[src/rtl/usb_rx_pkg.sv]
// Shared types for the low-speed USB receive path: line symbols, receiver
// states and SYNC pattern constants.
package usb_rx_pkg;

  typedef logic [1:0] d_port_t;  // {D+, D-}

  localparam d_port_t SE0 = 2'b00;
  localparam d_port_t J   = 2'b01;  // low-speed idle: D- high
  localparam d_port_t K   = 2'b10;
  localparam d_port_t SE1 = 2'b11;

  typedef enum logic [2:0] {IDLE, SYNC, DATA, EOP, ABORT} rx_state_t;

  // Decoded SYNC bits still expected after the opening K, LSB first.
  localparam logic [6:0] SYNC_BITS = 7'b1000000;

  localparam logic [2:0] ONES_STUFF = 3'd6;

  function automatic logic is_jk(input d_port_t s);
    return (s == J) || (s == K);
  endfunction

endpackage

[src/rtl/usb_rx_unstuff.sv]
// NRZI decoder and bit-stuffing tracker. USB_RX_BITSTUFF_CHECK_EN turns a
// decoded 1 in a stuff slot into stuff_err instead of silently dropping it.
module usb_rx_unstuff
  import usb_rx_pkg::*;
(
  input  logic    clk,
  input  logic    reset,
  input  d_port_t d,
  input  logic    strobe,
  input  logic    ones_load,
  input  logic    data_en,
  output logic    rx_bit,
  output logic    bit_en,
  output logic    stuff_err
);

  d_port_t    prev_q, prev_d;
  logic [2:0] ones_q, ones_d;
  logic       jk_strobe;
  logic       stuffed;

  always_comb begin
    jk_strobe = strobe && is_jk(d);
    rx_bit    = (d == prev_q);
    stuffed   = (ones_q == ONES_STUFF);
    bit_en    = jk_strobe && data_en && !stuffed;
`ifdef USB_RX_BITSTUFF_CHECK_EN
    stuff_err = jk_strobe && data_en && stuffed && rx_bit;
`else
    stuff_err = 1'b0;
`endif
    prev_d = jk_strobe ? d : prev_q;
    ones_d = ones_q;
    if (ones_load) begin
      ones_d = 3'd1;  // the final SYNC bit is a 1 and counts toward stuffing
    end else if (jk_strobe && data_en) begin
      ones_d = (stuffed || !rx_bit) ? 3'd0 : ones_q + 3'd1;
    end
  end

  always_ff @(posedge clk) begin
    if (reset) begin
      prev_q <= J;
      ones_q <= 3'd0;
    end else begin
      prev_q <= prev_d;
      ones_q <= ones_d;
    end
  end

endmodule

[src/rtl/usb_rx_deserializer.sv]
// Low-speed USB receive stage: SYNC detect, byte assembly, EOP and error
// detection. Stuff-violation checking is enabled by USB_RX_BITSTUFF_CHECK_EN.
module usb_rx_deserializer
  import usb_rx_pkg::*;
#(
  parameter int EOP_MIN_BITS  = 2,
  parameter int MAX_PKT_BYTES = 64
) (
  input  logic       clk,
  input  logic       reset,
  input  d_port_t    d,
  input  logic       strobe,
  output logic [7:0] rx_data,
  output logic       rx_valid,
  output logic       rx_active,
  output logic       rx_eop,
  output logic       rx_error
);

  localparam logic [6:0] MAX_BYTES = 7'(MAX_PKT_BYTES);
  localparam logic [2:0] EOP_MIN   = 3'(EOP_MIN_BITS);

  rx_state_t  state_q, state_d;
  logic [2:0] sync_cnt_q, sync_cnt_d;
  logic [7:0] shift_q, shift_d;
  logic [2:0] bit_cnt_q, bit_cnt_d;
  logic [6:0] byte_cnt_q, byte_cnt_d;
  logic [2:0] se0_cnt_q, se0_cnt_d;
  logic [7:0] data_q, data_d;
  logic       valid_q, valid_d, active_q, active_d;
  logic       eop_q, eop_d, error_q, error_d;

  logic       rx_bit, bit_en, stuff_err, ones_load;
  logic [7:0] byte_next;

  usb_rx_unstuff u_unstuff (
    .clk       (clk),
    .reset     (reset),
    .d         (d),
    .strobe    (strobe),
    .ones_load (ones_load),
    .data_en   (state_q == DATA),
    .rx_bit    (rx_bit),
    .bit_en    (bit_en),
    .stuff_err (stuff_err)
  );

  always_comb begin
    state_d    = state_q;
    sync_cnt_d = sync_cnt_q;
    shift_d    = shift_q;
    bit_cnt_d  = bit_cnt_q;
    byte_cnt_d = byte_cnt_q;
    se0_cnt_d  = se0_cnt_q;
    data_d     = data_q;
    valid_d    = 1'b0;
    eop_d      = 1'b0;
    error_d    = 1'b0;
    ones_load  = 1'b0;
    byte_next  = {rx_bit, shift_q[7:1]};

    if (strobe) begin
      case (state_q)
        IDLE: begin
          if (d == K) begin
            state_d    = SYNC;
            sync_cnt_d = 3'd1;
          end
        end
        SYNC: begin
          // Corrupt SYNC is treated as line noise: abort without an error.
          if (!is_jk(d) || rx_bit != SYNC_BITS[sync_cnt_q - 3'd1]) begin
            state_d = ABORT;
          end else if (sync_cnt_q == 3'd7) begin
            state_d    = DATA;
            ones_load  = 1'b1;
            bit_cnt_d  = 3'd0;
            byte_cnt_d = 7'd0;
          end else begin
            sync_cnt_d = sync_cnt_q + 3'd1;
          end
        end
        DATA: begin
          if (stuff_err || d == SE1) begin
            error_d = 1'b1;
            state_d = ABORT;
          end else if (bit_en) begin
            shift_d   = byte_next;
            bit_cnt_d = bit_cnt_q + 3'd1;
            if (bit_cnt_q == 3'd7) begin
              if (byte_cnt_q == MAX_BYTES) begin
                error_d = 1'b1;
                state_d = ABORT;
              end else begin
                data_d     = byte_next;
                valid_d    = 1'b1;
                byte_cnt_d = byte_cnt_q + 7'd1;
              end
            end
          end else if (d == SE0) begin
            state_d   = EOP;
            se0_cnt_d = 3'd1;
          end
        end
        EOP: begin
          if (d == SE0) begin
            if (se0_cnt_q != 3'd7) se0_cnt_d = se0_cnt_q + 3'd1;
          end else if (d == J && se0_cnt_q >= EOP_MIN) begin
            eop_d   = 1'b1;
            error_d = (bit_cnt_q != 3'd0);
            state_d = IDLE;
          end else begin
            error_d = 1'b1;
            state_d = ABORT;
          end
        end
        ABORT: begin
          if (d == J) state_d = IDLE;
        end
        default: state_d = IDLE;
      endcase
    end

    active_d = (state_d == DATA) || (state_d == EOP);
  end

  always_ff @(posedge clk) begin
    if (reset) begin
      state_q    <= IDLE;
      sync_cnt_q <= 3'd0;
      shift_q    <= 8'd0;
      bit_cnt_q  <= 3'd0;
      byte_cnt_q <= 7'd0;
      se0_cnt_q  <= 3'd0;
      data_q     <= 8'd0;
      valid_q    <= 1'b0;
      active_q   <= 1'b0;
      eop_q      <= 1'b0;
      error_q    <= 1'b0;
    end else begin
      state_q    <= state_d;
      sync_cnt_q <= sync_cnt_d;
      shift_q    <= shift_d;
      bit_cnt_q  <= bit_cnt_d;
      byte_cnt_q <= byte_cnt_d;
      se0_cnt_q  <= se0_cnt_d;
      data_q     <= data_d;
      valid_q    <= valid_d;
      active_q   <= active_d;
      eop_q      <= eop_d;
      error_q    <= error_d;
    end
  end

  assign rx_data   = data_q;
  assign rx_valid  = valid_q;
  assign rx_active = active_q;
  assign rx_eop    = eop_q;
  assign rx_error  = error_q;

endmodule

[config.mk]
export PLATFORM = asap7
export DESIGN_NAME = usb_rx_deserializer
export DESIGN_NICKNAME = d
export VERILOG_FILES = /design/src/rtl/usb_rx_pkg.sv /design/src/rtl/usb_rx_unstuff.sv /design/src/rtl/usb_rx_deserializer.sv
export SDC_FILE = /design/constraint.sdc
export NUM_CORES = 1
export LEC_CHECK = 0
export ABC_AREA = 1
export CAP_MARGIN = 20
export CORE_UTILIZATION = 54
export CORNER = BC
export CTS_BUF_LIST = BUFx8_ASAP7_75t_R
export CTS_CLUSTER_SIZE = 12
export DETAILED_ROUTE_END_ITERATION = 6
export DONT_BUFFER_PORTS = 1
export PLACE_DENSITY = 0.72
export SLEW_MARGIN = 20
export SYNTH_ARGS = -nofsm -noshare
export SYNTH_HDL_FRONTEND = slang
export SYNTH_SLANG_ARGS = --single-unit
[constraint.sdc]
# times in ps, capacitances in fF
create_clock -name clk -period 370 [get_ports clk]
set_input_delay 92.5 -clock clk [delete_from_list [all_inputs] [get_ports clk]]
set_output_delay 92.5 -clock clk [all_outputs]
set_load 1 [all_outputs]
# After elaboration in Yosys (flattened, before gate mapping)
# Memories as Yosys holds them, arrays and structs flattened.
# Cells that the tools add are included.
# W data, S select, Z words.
[classes]
n_reduce_logical = 28
n_eq_ne = 28
n_mux = 52
add_sub_neg = 6
bitwise = 7
order_cmp = 2
[ops]
columns = ["operator", "count"]
rows = [
  ["$mux W3", 25],
  ["$mux W7", 6],
  ["$ne A2 B2 Y1 const B", 12],
  ["$pmux W3 S2", 3],
  ["$mux W1", 15],
  ["$pmux W3 S5", 1],
  ["$pmux W7 S2", 1],
  ["$add A3 B1 Y3 const B", 4],
  ["$eq A3 B2 Y1 const B", 4],
  ["$eq A3 B3 Y1 const B", 4],
  ["$reduce_and A6 Y1", 2],
  ["$reduce_and A8 Y1", 1],
  ["$reduce_bool A2 Y1", 4],
  ["$add A7 B1 Y7 const B", 1],
  ["$eq A7 B7 Y1 const B", 1],
  ["$not A1 Y1", 7],
  ["$reduce_and A7 Y1", 1],
  ["$reduce_or A6 Y1", 1],
  ["$reduce_and A5 Y1", 1],
  ["$eq A2 B2 Y1 const B", 2],
  ["$logic_and A1 B1 Y1", 4],
  ["$logic_or A1 B1 Y1", 4],
  ["$lt A3 B4 Y1 const B", 1],
  ["$reduce_and A4 Y1", 1],
  ["other kinds (14)", 17],
]
[word_totals]
elab_cells = 138
reg_bits = 44
mem_count = 1
rom_bits = 8
[mem_list]
columns = ["name", "words", "width", "rd", "rd_clocked_by_memory_dff", "wr", "line_no", "rtl"]
rows = [
  ["(name not given)", 8, 1, 1, 0, 0, "usb_rx_deserializer.sv:72", "if (!is_jk(d) || rx_bit != SYNC_BITS[sync_cnt_q - 3'd1]) begin"],
]

# Logic depth before layout (Yosys ltp)
# Gate-level depths: netlist of run 1.
[depth]
word_depth = 11
ltp_mapped = 11
depth_no_buf = 9

# By module
# Synthesis of run 1 repeated with hierarchy kept, for this count alone.
[unflattened]
cells_unflattened = 315
hier_area_um2 = 39.439
[modules_own_cells]
columns = ["module", "cells_each", "instances", "area_each_um2"]
rows = [
  ["usb_rx_deserializer", 272, 1, 33.898],
  ["usb_rx_unstuff", 43, 1, 5.540],
]

# Least setup slack after synthesis of run 1
# No wires, ideal clock.
[synth_path]
path_type = "input -> register"
startpoint = "input port strobe"
endpoint = "register active_q (netlist: rx_active)"
setup_ps = 15.4
n_path_buf = 2
setup_slack_ps = 111.6
stages = 11
arrival_ps = 243.1
path_cell_list = "BUFx2 INVx3 NOR2x2 NAND2x2 NOR2x2 BUFx6f NAND2x2 NAND2x2 NAND2x1 OAI21x1 NOR2x2"
[synth_between]
elab_chain_cells = 9
[synth_rtl]
columns = ["item", "line_no", "rtl"]
rows = [
  ["start, declared", "usb_rx_deserializer.sv:12", "input logic strobe,"],
  ["$logic_and A1 B1 Y1", "usb_rx_unstuff.sv:23", "jk_strobe = strobe && is_jk(d);"],
  ["$logic_and A1 B1 Y1 (2 in series)", "usb_rx_unstuff.sv:26", "bit_en = jk_strobe && data_en && !stuffed;"],
  ["$mux W3", "usb_rx_deserializer.sv:87", "end else if (bit_en) begin"],
  ["$mux W3", "usb_rx_deserializer.sv:84", "if (stuff_err || d == SE1) begin"],
  ["$pmux W3 S5", "usb_rx_deserializer.sv:63", "case (state_q)"],
  ["$mux W3 *", "usb_rx_deserializer.sv:62", "if (strobe) begin"],
  ["$eq A3 B2 Y1", "usb_rx_deserializer.sv:124", "active_d = (state_d == DATA) || (state_d == EOP);"],
  ["$logic_or A1 B1 Y1 *", "usb_rx_deserializer.sv:124", ""],
  ["end signal, assigned", "usb_rx_deserializer.sv:149", "active_q <= active_d;"],
  ["end, declared", "usb_rx_deserializer.sv:30", "logic valid_q, valid_d, active_q, active_d;"],
]
# Every way passes the cells marked *; elsewhere a longest branch is shown, timed or not.
# A chain may end at the register's enable or synchronous reset.

# Worst setup path in the final report of run 1
[layout_path]
startpoint = "register state_q[1]"
endpoint = "register byte_cnt_q[5]"
[layout_between]
elab_chain_cells = 5
[layout_rtl]
columns = ["item", "line_no", "rtl"]
rows = [
  ["start, declared", "usb_rx_deserializer.sv:23", "rx_state_t state_q, state_d;"],
  ["start signal, assigned", "usb_rx_deserializer.sv:141", "state_q <= state_d;"],
  ["$eq A3 B2 Y1", "usb_rx_deserializer.sv:42, usb_rx_deserializer.sv:63", ""],
  ["$logic_and A1 B1 Y1 (2 in series)", "usb_rx_unstuff.sv:26", ""],
  ["$ne A2 B2 Y1 (no source line)", "n/a", ""],
  ["$reduce_and A8 Y1 (no source line)", "n/a", ""],
  ["end signal, assigned", "usb_rx_deserializer.sv:145", "byte_cnt_q <= byte_cnt_d;"],
  ["end, declared", "usb_rx_deserializer.sv:27", "logic [6:0] byte_cnt_q, byte_cnt_d;"],
]
# Several ways; a longest one is shown, not always the timed one.

==> results.cfg, run 1 <==
[status]
outcome = complete, no violations

[global_routing]
grt_use_total = 0.06948
overflow = 0
grt_max_degree = 23
grt_pass1_vias = 2276
grt_pass1_wl_microns = 998

[sta]
skew_ps = 2.793
maxSlewViolCount = 0
timing.final.crit_period_ps = 249.6
finalCritPeriodShare = 0.6746
fin_ws_ps = 120.4
setup_viol = 0
worst_slew_pin_slew_ps = 115.8
whs_ps = 39.14
setup_tns_ps = 0
hold_viol = 0
fmax_mhz = 4006
grt_setup_unrepaired = false
timing.slew.headroom = 0.6380

[synth]
ys_seq_elements = 43
synth_area_sq_um = 38.54
avgSynthCellArea_sq_um = 0.1227
yosysSeqAreaShare = 0.3254
syn_nets = 319
netlist_top_cells_count = 49 x INVx1, 43 x DFFHQNx1, 31 x OA21x2
synth_most_common_cell = INVx1
synth_ff_type = DFFHQNx1
yosysUniqueCellTypes = 30
synth_top_area_frac = 0.3254
async_flop_share = 0
ys_top_cells_by_area = DFFHQNx1 33%, OA21x2 8.2%, AOI21x1 6.7%
synthCells = 314
yosysWarnings = 1
yosysTopAreaCell = DFFHQNx1

[cts]
clock_path_buffers = 2
insertion_delay_ps = 37
cts.clk_slew.worst_paths_ps = 14
cts_setup_buffers = 0
postCtsResizedCells = 0
numCtsBuffers = 5
root_buffer = BUFx8
cts_max_level = 2
cts_hold_buf = 0
cts_tree = built
clock_sink_count = 43

[die]
std_cell_rows = 30
pin_count = 17
dieWidth_microns = 10.45
die_h_microns = 10.45
core_area_sq_um = 67.80
dieArea_sq_um = 109.1
start_util = 0.5684

[critical_path]
crit_chain = INVx1, AND3x1, INVx2, AO21x1, INVx2, OAI21x1, AOI21x1
setup.worst_path.start_class = flip-flop
crit_buf_inv = 3
arrival_ps = 277
end_kind = flip-flop
required_ps = 398
cpMostUsedCell = INVx2
crit_type = reg2reg
cpPeakStageDelay_ps = 49
worst_path_max_delay_cell = AO21x1
cp_max_fo = 8
critPathTopFamily = buffers and inverters

[cells_and_area]
area_growth_pct = 4.048
register_area_sq_um = 12.54
fillers = 383
final_core_util = 0.5914
multiInputGateArea_sq_um = 22.19
final_net_count = 313
drive_above_1_share = 0.2557
diodes = 0

[drt]
antenna_left = 0
num_vias = 2353
top_layer_used = M5
wl_per_cell_microns = 1.596
drc_errors = 0
routed-wl-m4_microns = 45
dr.pass1.iters = 2
wl_m2_microns = 235
avgViaCountPerCell = 6.377
wirelength_microns = 589
dr_wl_m3_microns = 298
first_iter_violations = 44

[power]
power.leakage_nw = 25.11
p_per_area_nw_per_um2 = 9044
peakVddDrop_mv = 3.002

[placement]
dp_slack_ps = 108.3
portBuffers = 0
routabilityCongestion = 0.5494
place_hpwl_microns = 460.4

[worst_hold_path]
hp-class = reg2reg

[job]
drv.max_cap_violation_count = 0
## layout make-up
| class | count | area share |
|---|---|---|
| inverters | 56 | 0.06400 |
| clock buffers | 5 | 0.02182 |
| multi-input cells | 202 | 0.5535 |
| flip-flops and latches | 43 | 0.3127 |
| well taps | 60 | 0.04364 |
| clock inverters | 3 | 0.004364 |
## path summary, 6_finish.rpt
| path | startpoint | end | slack, ps | cells past startpoint |
|---|---|---|---|---|
| setup / recovery | state_q[1] | byte_cnt_q[5] | 120 | 7 |
| hold / removal | shift_q[1] | shift_q[1] | 39 | 1 |
| setup reg to reg | state_q[1] | byte_cnt_q[5] | 120 | 7 |
| hold reg to reg | shift_q[1] | shift_q[1] | 39 | 1 |
## cell families after synthesis
| group | count (synthesis) | synth area share |
|---|---|---|
| compound gates | 91 | 0.2550 |
| flops | 43 | 0.3254 |
| xor+xnor | 7 | 0.02951 |
| simple gates | 104 | 0.2913 |
| buf+inv | 69 | 0.09875 |
## where the power goes
group	internal [W]	leakage [nW]	switching, W
combinational	0.0000192	17.2	0.0000326
clock	0.0000640	0.859	0.0000620
sequential	0.000180	7.05	0.00000436
total	0.000264	25.1	0.0000990
## metrics by stage
step,instance area [sq um],total power [W],instances
global route,40.10,0.0003706,369
finish,40.10,0.0003626,369
detailed placement,39.05,0.0002424,361
CTS,40.10,0.0003641,369
global placement,39.05,0.0002419,361
floorplan,38.53,0.0002446,314
## per-layer routing
| layer | track usage | vias up |
|---|---|---|
| M7 | 0 | - |
| M6 | 0 | 0 |
| M5 | 0.01451 | 0 |
| M4 | 0.02350 | 14 |
| M3 | 0.1480 | 76 |
| M2 | 0.1497 | 1270 |
| M1 | - | 993 |
## sequential cells by signal, indices dropped and copies added (netlist names), 2 cells and up
register	count
bit_cnt_q	3
byte_cnt_q	7
rx_data	8
state_q	3
se0_cnt_q	3
u_unstuff.ones_q	3
u_unstuff.prev_q	2
shift_q	7
sync_cnt_q	3
## cells in the final DEF, fill, tap and decap left out
cell and instances:
INVx1 49, AOI21x1 22, XNOR2x2 2, INVx2 9, NOR3x1 2, NOR3x2 1, OR5x1 1, OA21x2 31
AO21x1 16, AOI211x1 2, XNOR2x1 1, AND3x1 18, OA211x2 2, DFFHQNx1 43, NAND2x1 23, NOR2x1 22
AND2x2 8, XOR2x2 4, INVx3 1, AND2x4 1, BUFx8 5, AND4x1 1, NAND3x1 11, NAND2x2 8
OR3x1 1, OAI21x1 17, AO22x1 1, NOR2x2 7
Note: power is estimated with default switching activity, not from simulation.
==> run 2, diff against run 1 <==
--- a/config.mk
+++ b/config.mk
@@ -13,7 +13,7 @@
 export CTS_CLUSTER_SIZE = 12
 export DETAILED_ROUTE_END_ITERATION = 6
 export DONT_BUFFER_PORTS = 1
-export PLACE_DENSITY = 0.72
+export PLACE_DENSITY = 0.74
 export SLEW_MARGIN = 20
 export SYNTH_ARGS = -nofsm -noshare
 export SYNTH_HDL_FRONTEND = slang
==> constraint.sdc (replaced) <==
# times in ps, capacitances in fF
create_clock -name clk -period 213 [get_ports clk]
set_input_delay 53.25 -clock clk [delete_from_list [all_inputs] [get_ports clk]]
set_output_delay 53.25 -clock clk [all_outputs]
set_load 1 [all_outputs]
==> results.cfg, run 2 (synthesis results as in run 1) <==
[status]
outcome = complete, no violations

[cells_and_area]
multiInputGateArea_sq_um = 22.19
final_common_cell = INVx1
area_growth_pct = 8.551
drive_above_1_share = 0.2945
fillers = 386
register_area_sq_um = 12.54
final_core_util = 0.6170
layout_common_cells = 49 x INVx1, 43 x DFFHQNx1, 31 x OA21x2, 23 x NAND2x1
fin_cells = 386
largest_reg_flops = 8
final_net_count = 330
diodes = 0

[critical_path]
r2r_start = state_q[0]
reg2reg_to = byte_cnt_q[1]
required_ps = 242
reg2reg_slack_ps = 9
cp_max_fo = 7
crit_chain = INVx1, AND3x1, NAND2x1, OAI21x1, NAND3x1, BUFx6f, OAI21x1, AOI21x1
endpoint = byte_cnt_q[1]
reg2reg_depth = 8
cpPeakStageDelay_ps = 51
arrival_ps = 233
cpMostUsedCell = OAI21x1
worst_path_max_delay_cell = DFFHQNx1
crit_type = reg2reg
end_kind = flip-flop
crit_start = state_q[0]
setup.worst_path.start_class = flip-flop

[power]
p_int_w = 0.0004707
p_switching_w = 0.0001865
swShare = 0.2838
p_per_area_nw_per_um2 = 15710
p_seq_frac = 0.485
pwr-share-clk = 0.362
power.leakage_nw = 27.31
combPwrFrac = 0.153
peakVddDrop_mv = 5.206

[cts]
cts_max_level = 2
numCtsBuffers = 5
clock_sink_count = 43
cts_tree = built
insertion_delay_ps = 39
root_buffer = BUFx8
clock_path_buffers = 2
cts_hold_buf = 0
cts.clk_slew.worst_paths_ps = 18
postCtsResizedCells = 0
cts_setup_buffers = 0

[die]
start_util = 0.5684
dieArea_sq_um = 109.1
dieWidth_microns = 10.45
core_area_sq_um = 67.80
die_h_microns = 10.45
pin_count = 17
std_cell_rows = 30

[drt]
wirelength_microns = 604
antenna_left = 0
first_iter_violations = 23
dr.pass1.iters = 3
drc_errors = 0
dr_wl_m3_microns = 306
wl_per_cell_microns = 1.565
num_vias = 2452
routed-wl-m4_microns = 40
avgViaCountPerCell = 6.352
wl_m2_microns = 246

[sta]
timing.slew.headroom = 0.8141
skew_ps = 3.446
maxSlewViolCount = 0
finalCritPeriodShare = 0.9600
fmax_mhz = 4891
hold_viol = 0
setup_tns_ps = 0
setup_viol = 0
grt_setup_unrepaired = false
worst_slew_pin_slew_ps = 59.48
timing.final.crit_period_ps = 204.5
fin_ws_ps = 8.523

[job]
drv.max_cap_violation_count = 0

[placement]
dp_slack_ps = 6.874
dp_cells = 378
place_hpwl_microns = 474.4
routabilityCongestion = 0.5484
portBuffers = 0

[worst_hold_path]
hp-class = in2reg

[global_routing]
overflow = 0
grt_pass1_wl_microns = 1045
grt_use_total = 0.07312
grt_pass1_vias = 2340
grt_max_degree = 23
run 2: cell type report:
type | count | area share
multi-input cells | 202 | 0.5305
flip-flops and latches | 43 | 0.2998
inverters | 56 | 0.06169
well taps | 60 | 0.04183
repair buffers | 17 | 0.03834
clock buffers | 5 | 0.02091
clock inverters | 3 | 0.006971
run 2: layer usage:
layer	up-vias	share of wire	global-route usage
M1	1027	-	-
M2	1337	0.41	0.1601
M3	77	0.51	0.1531
M4	11	0.066	0.02461
M5	0	0.017	0.01604
M6	0	0	0
M7	-	0	0
run 2: critical path, delay by kind of cell (launching register included):
family	cells	cell delay, ps
compound gates	3	34
buf+inv	2	35
simple gates	3	73
flops	1	51
run 2: worst min path at each step:
stage                     startpoint      endpoint  depth (start not counted)
final                          reset  se0_cnt_q[1]                          1
after CTS                      reset  se0_cnt_q[1]                          1
after detailed placement  shift_q[1]    shift_q[1]                          1
after global routing           reset  se0_cnt_q[1]                          1
after global placement    shift_q[1]    shift_q[1]                          1
after floorplan           shift_q[1]    rx_data[0]                          1
run 2: per-stage QoR:
step	instance area (sq um)	total power (W)	hold slack (ps)
4_1_cts	41.83	0.0006605	9.396
3_5_place_dp	40.66	0.0004304	38.00
2_1_floorplan	38.80	0.0004268	36.94
6_report	41.83	0.0006572	6.575
3_3_place_gp	40.66	0.0004297	38.05
5_1_grt	41.83	0.0006724	6.878
run 2: power by group through the flow:
| stage | logic, W | registers, W | clock network, W |
|---|---|---|---|
| 2_1_floorplan | 0.0000988 | 0.000328 | 0 |
| 3_3_place_gp | 0.000100 | 0.000329 | 0 |
| 3_5_place_dp | 0.000101 | 0.000329 | 0 |
| 4_1_cts | 0.000101 | 0.000319 | 0.000240 |
| 5_1_grt | 0.000105 | 0.000319 | 0.000248 |
| 6_report | 0.000101 | 0.000319 | 0.000238 |
==> run 3, diff against run 2 <==
--- a/config.mk
+++ b/config.mk
@@ -14,6 +14,7 @@
 export DETAILED_ROUTE_END_ITERATION = 6
 export DONT_BUFFER_PORTS = 1
 export PLACE_DENSITY = 0.74
+export SETUP_SLACK_MARGIN = 15.0
 export SLEW_MARGIN = 20
 export SYNTH_ARGS = -nofsm -noshare
 export SYNTH_HDL_FRONTEND = slang
==> constraint.sdc (replaced) <==
# times in ps, capacitances in fF
create_clock -name clk -period 213 [get_ports clk]
set_input_delay 10.65 -clock clk [delete_from_list [all_inputs] [get_ports clk]]
set_output_delay 10.65 -clock clk [all_outputs]
set_load 1 [all_outputs]
==> results.cfg, run 3 (synthesis results as in run 1) <==
[status]
violations = negative hold slack
outcome = finished, violations left

[critical_path]
arrival_ps = 223
cpMostUsedCell = AOI21x1
setup.worst_path.start_class = flip-flop
required_ps = 241
cpPeakStageDelay_ps = 54
worst_path_max_delay_cell = DFFHQNx2
crit_type = reg2reg
cp_max_fo = 5
end_kind = flip-flop
crit_chain = BUFx3, NOR3x1, NOR2x1, AOI21x1, AOI21x1, NOR3x2, BUFx6f, NAND3x1, AOI21x1

[cells_and_area]
final_common_cell = INVx1
largest_reg_flops = 8
diodes = 0
final_net_count = 353
drive_above_1_share = 0.3668
register_area_sq_um = 12.57
area_growth_pct = 14.57
multiInputGateArea_sq_um = 22.47
layout_common_cells = 47 x INVx1, 41 x DFFHQNx1, 31 x OA21x2, 22 x NAND2x1, 22 x AOI21x1
fillers = 335

[power]
p_switching_w = 0.0001936
combPwrFrac = 0.167
pwr-share-clk = 0.357
p_per_area_nw_per_um2 = 15230
p_seq_frac = 0.476
p_int_w = 0.0004786
swShare = 0.2879
peakVddDrop_mv = 6.732
power.leakage_nw = 29.97

[drt]
first_iter_violations = 52
wirelength_microns = 618
wl_m2_microns = 236
routed-wl-m4_microns = 42
avgViaCountPerCell = 6.408
dr_wl_m3_microns = 329
antenna_left = 0
drc_errors = 0
wl_per_cell_microns = 1.511
num_vias = 2621
top_layer_used = M5
dr.pass1.iters = 4

[sta]
maxSlewViolCount = 0
timing.final.crit_period_ps = 195.1
setup_tns_ps = 0
worst_slew_pin_slew_ps = 119.0
grt_setup_unrepaired = true
finalCritPeriodShare = 0.9160
whs_ps = -28.42
setup_viol = 0
skew_ps = 2.684
hold_viol = 15
timing.slew.headroom = 0.6280
fmax_mhz = 5125

[cts]
cts_max_level = 2
cts_hold_buf = 18
root_buffer = BUFx8
cts_tree = built
cts.clk_slew.worst_paths_ps = 15
numCtsBuffers = 5
clock_sink_count = 43
insertion_delay_ps = 38
clock_path_buffers = 2

[job]
drv.max_cap_violation_count = 0

[global_routing]
overflow = 0
grt_pass1_wl_microns = 1049
grt_pass1_vias = 2387
grt_use_total = 0.07206
grt_max_degree = 23

[die]
dieWidth_microns = 10.45
core_area_sq_um = 67.80
start_util = 0.5684
die_h_microns = 10.45
std_cell_rows = 30
pin_count = 17
dieArea_sq_um = 109.1

[placement]
portBuffers = 0
place_hpwl_microns = 454.3
routabilityCongestion = 0.5323

[worst_hold_path]
hp-class = in2reg
==> run 3: cell type report <==
cell class                 count  area share
tap                           60     0.03963
timing repair buffer          40     0.08124
inverter                      56     0.05911
clock buffer                   5     0.01982
clock inverter                 3    0.006605
sequential                    43      0.2847
multi-input combinational    202      0.5089
==> run 3: path summary, 6_finish.rpt <==
path | startpoint | end | cells past startpoint | slack, ps
min | reset | sync_cnt_q[2] | 1 | -28
max | sync_cnt_q[1] | byte_cnt_q[3] | 9 | 18
max reg2reg | sync_cnt_q[1] | byte_cnt_q[3] | 9 | 18
min reg2reg | shift_q[2] | rx_data[1] | 1 | 40
==> run 3: metrics by stage <==
stage / total power, W / utilization / std cells / setup WS [ps] / area, sq um
detailed placement: 0.0004277 / 0.5938 / 373 / 3.404 / 40.26
CTS: 0.0006675 / 0.6402 / 403 / 16.21 / 43.40
finish: 0.0006722 / 0.6512 / 409 / 17.90 / 44.15
floorplan: 0.0004263 / - / 314 / 14.92 / 38.70
global route: 0.0006853 / 0.6512 / 409 / 13.44 / 44.15
global placement: 0.0004269 / 0.5938 / 373 / 7.553 / 40.26
==> run 3: worst max-delay path, delay by kind of cell, from the launching register on <==
kind            cells  cell delay, ps
buf+inv             2              36
flops               1              54
simple gates        4              51
compound gates      3              42
==> run 3: power by group through the flow <==
stage / registers, W / clock network, W / logic, W
CTS: 0.000319 / 0.000241 / 0.000107
finish: 0.000320 / 0.000240 / 0.000112
floorplan: 0.000328 / 0 / 0.0000983
detailed placement: 0.000329 / 0 / 0.0000984
global placement: 0.000329 / 0 / 0.0000976
global route: 0.000320 / 0.000248 / 0.000117
==> run 3: per-layer routing <==
layer,global-route usage,vias up
M7,0,-
M6,0,0
M5,0.01336,0
M4,0.02020,11
M3,0.1619,108
M2,0.1505,1432
M1,-,1070
==> run 3: what timing repair did <==
action	4_1_cts	5_1_grt
setup buffers	4	6
endpoints found under the hold margin	28	15
pin swaps	2	3
endpoints found under the setup margin	8	12
resized for setup	2	5
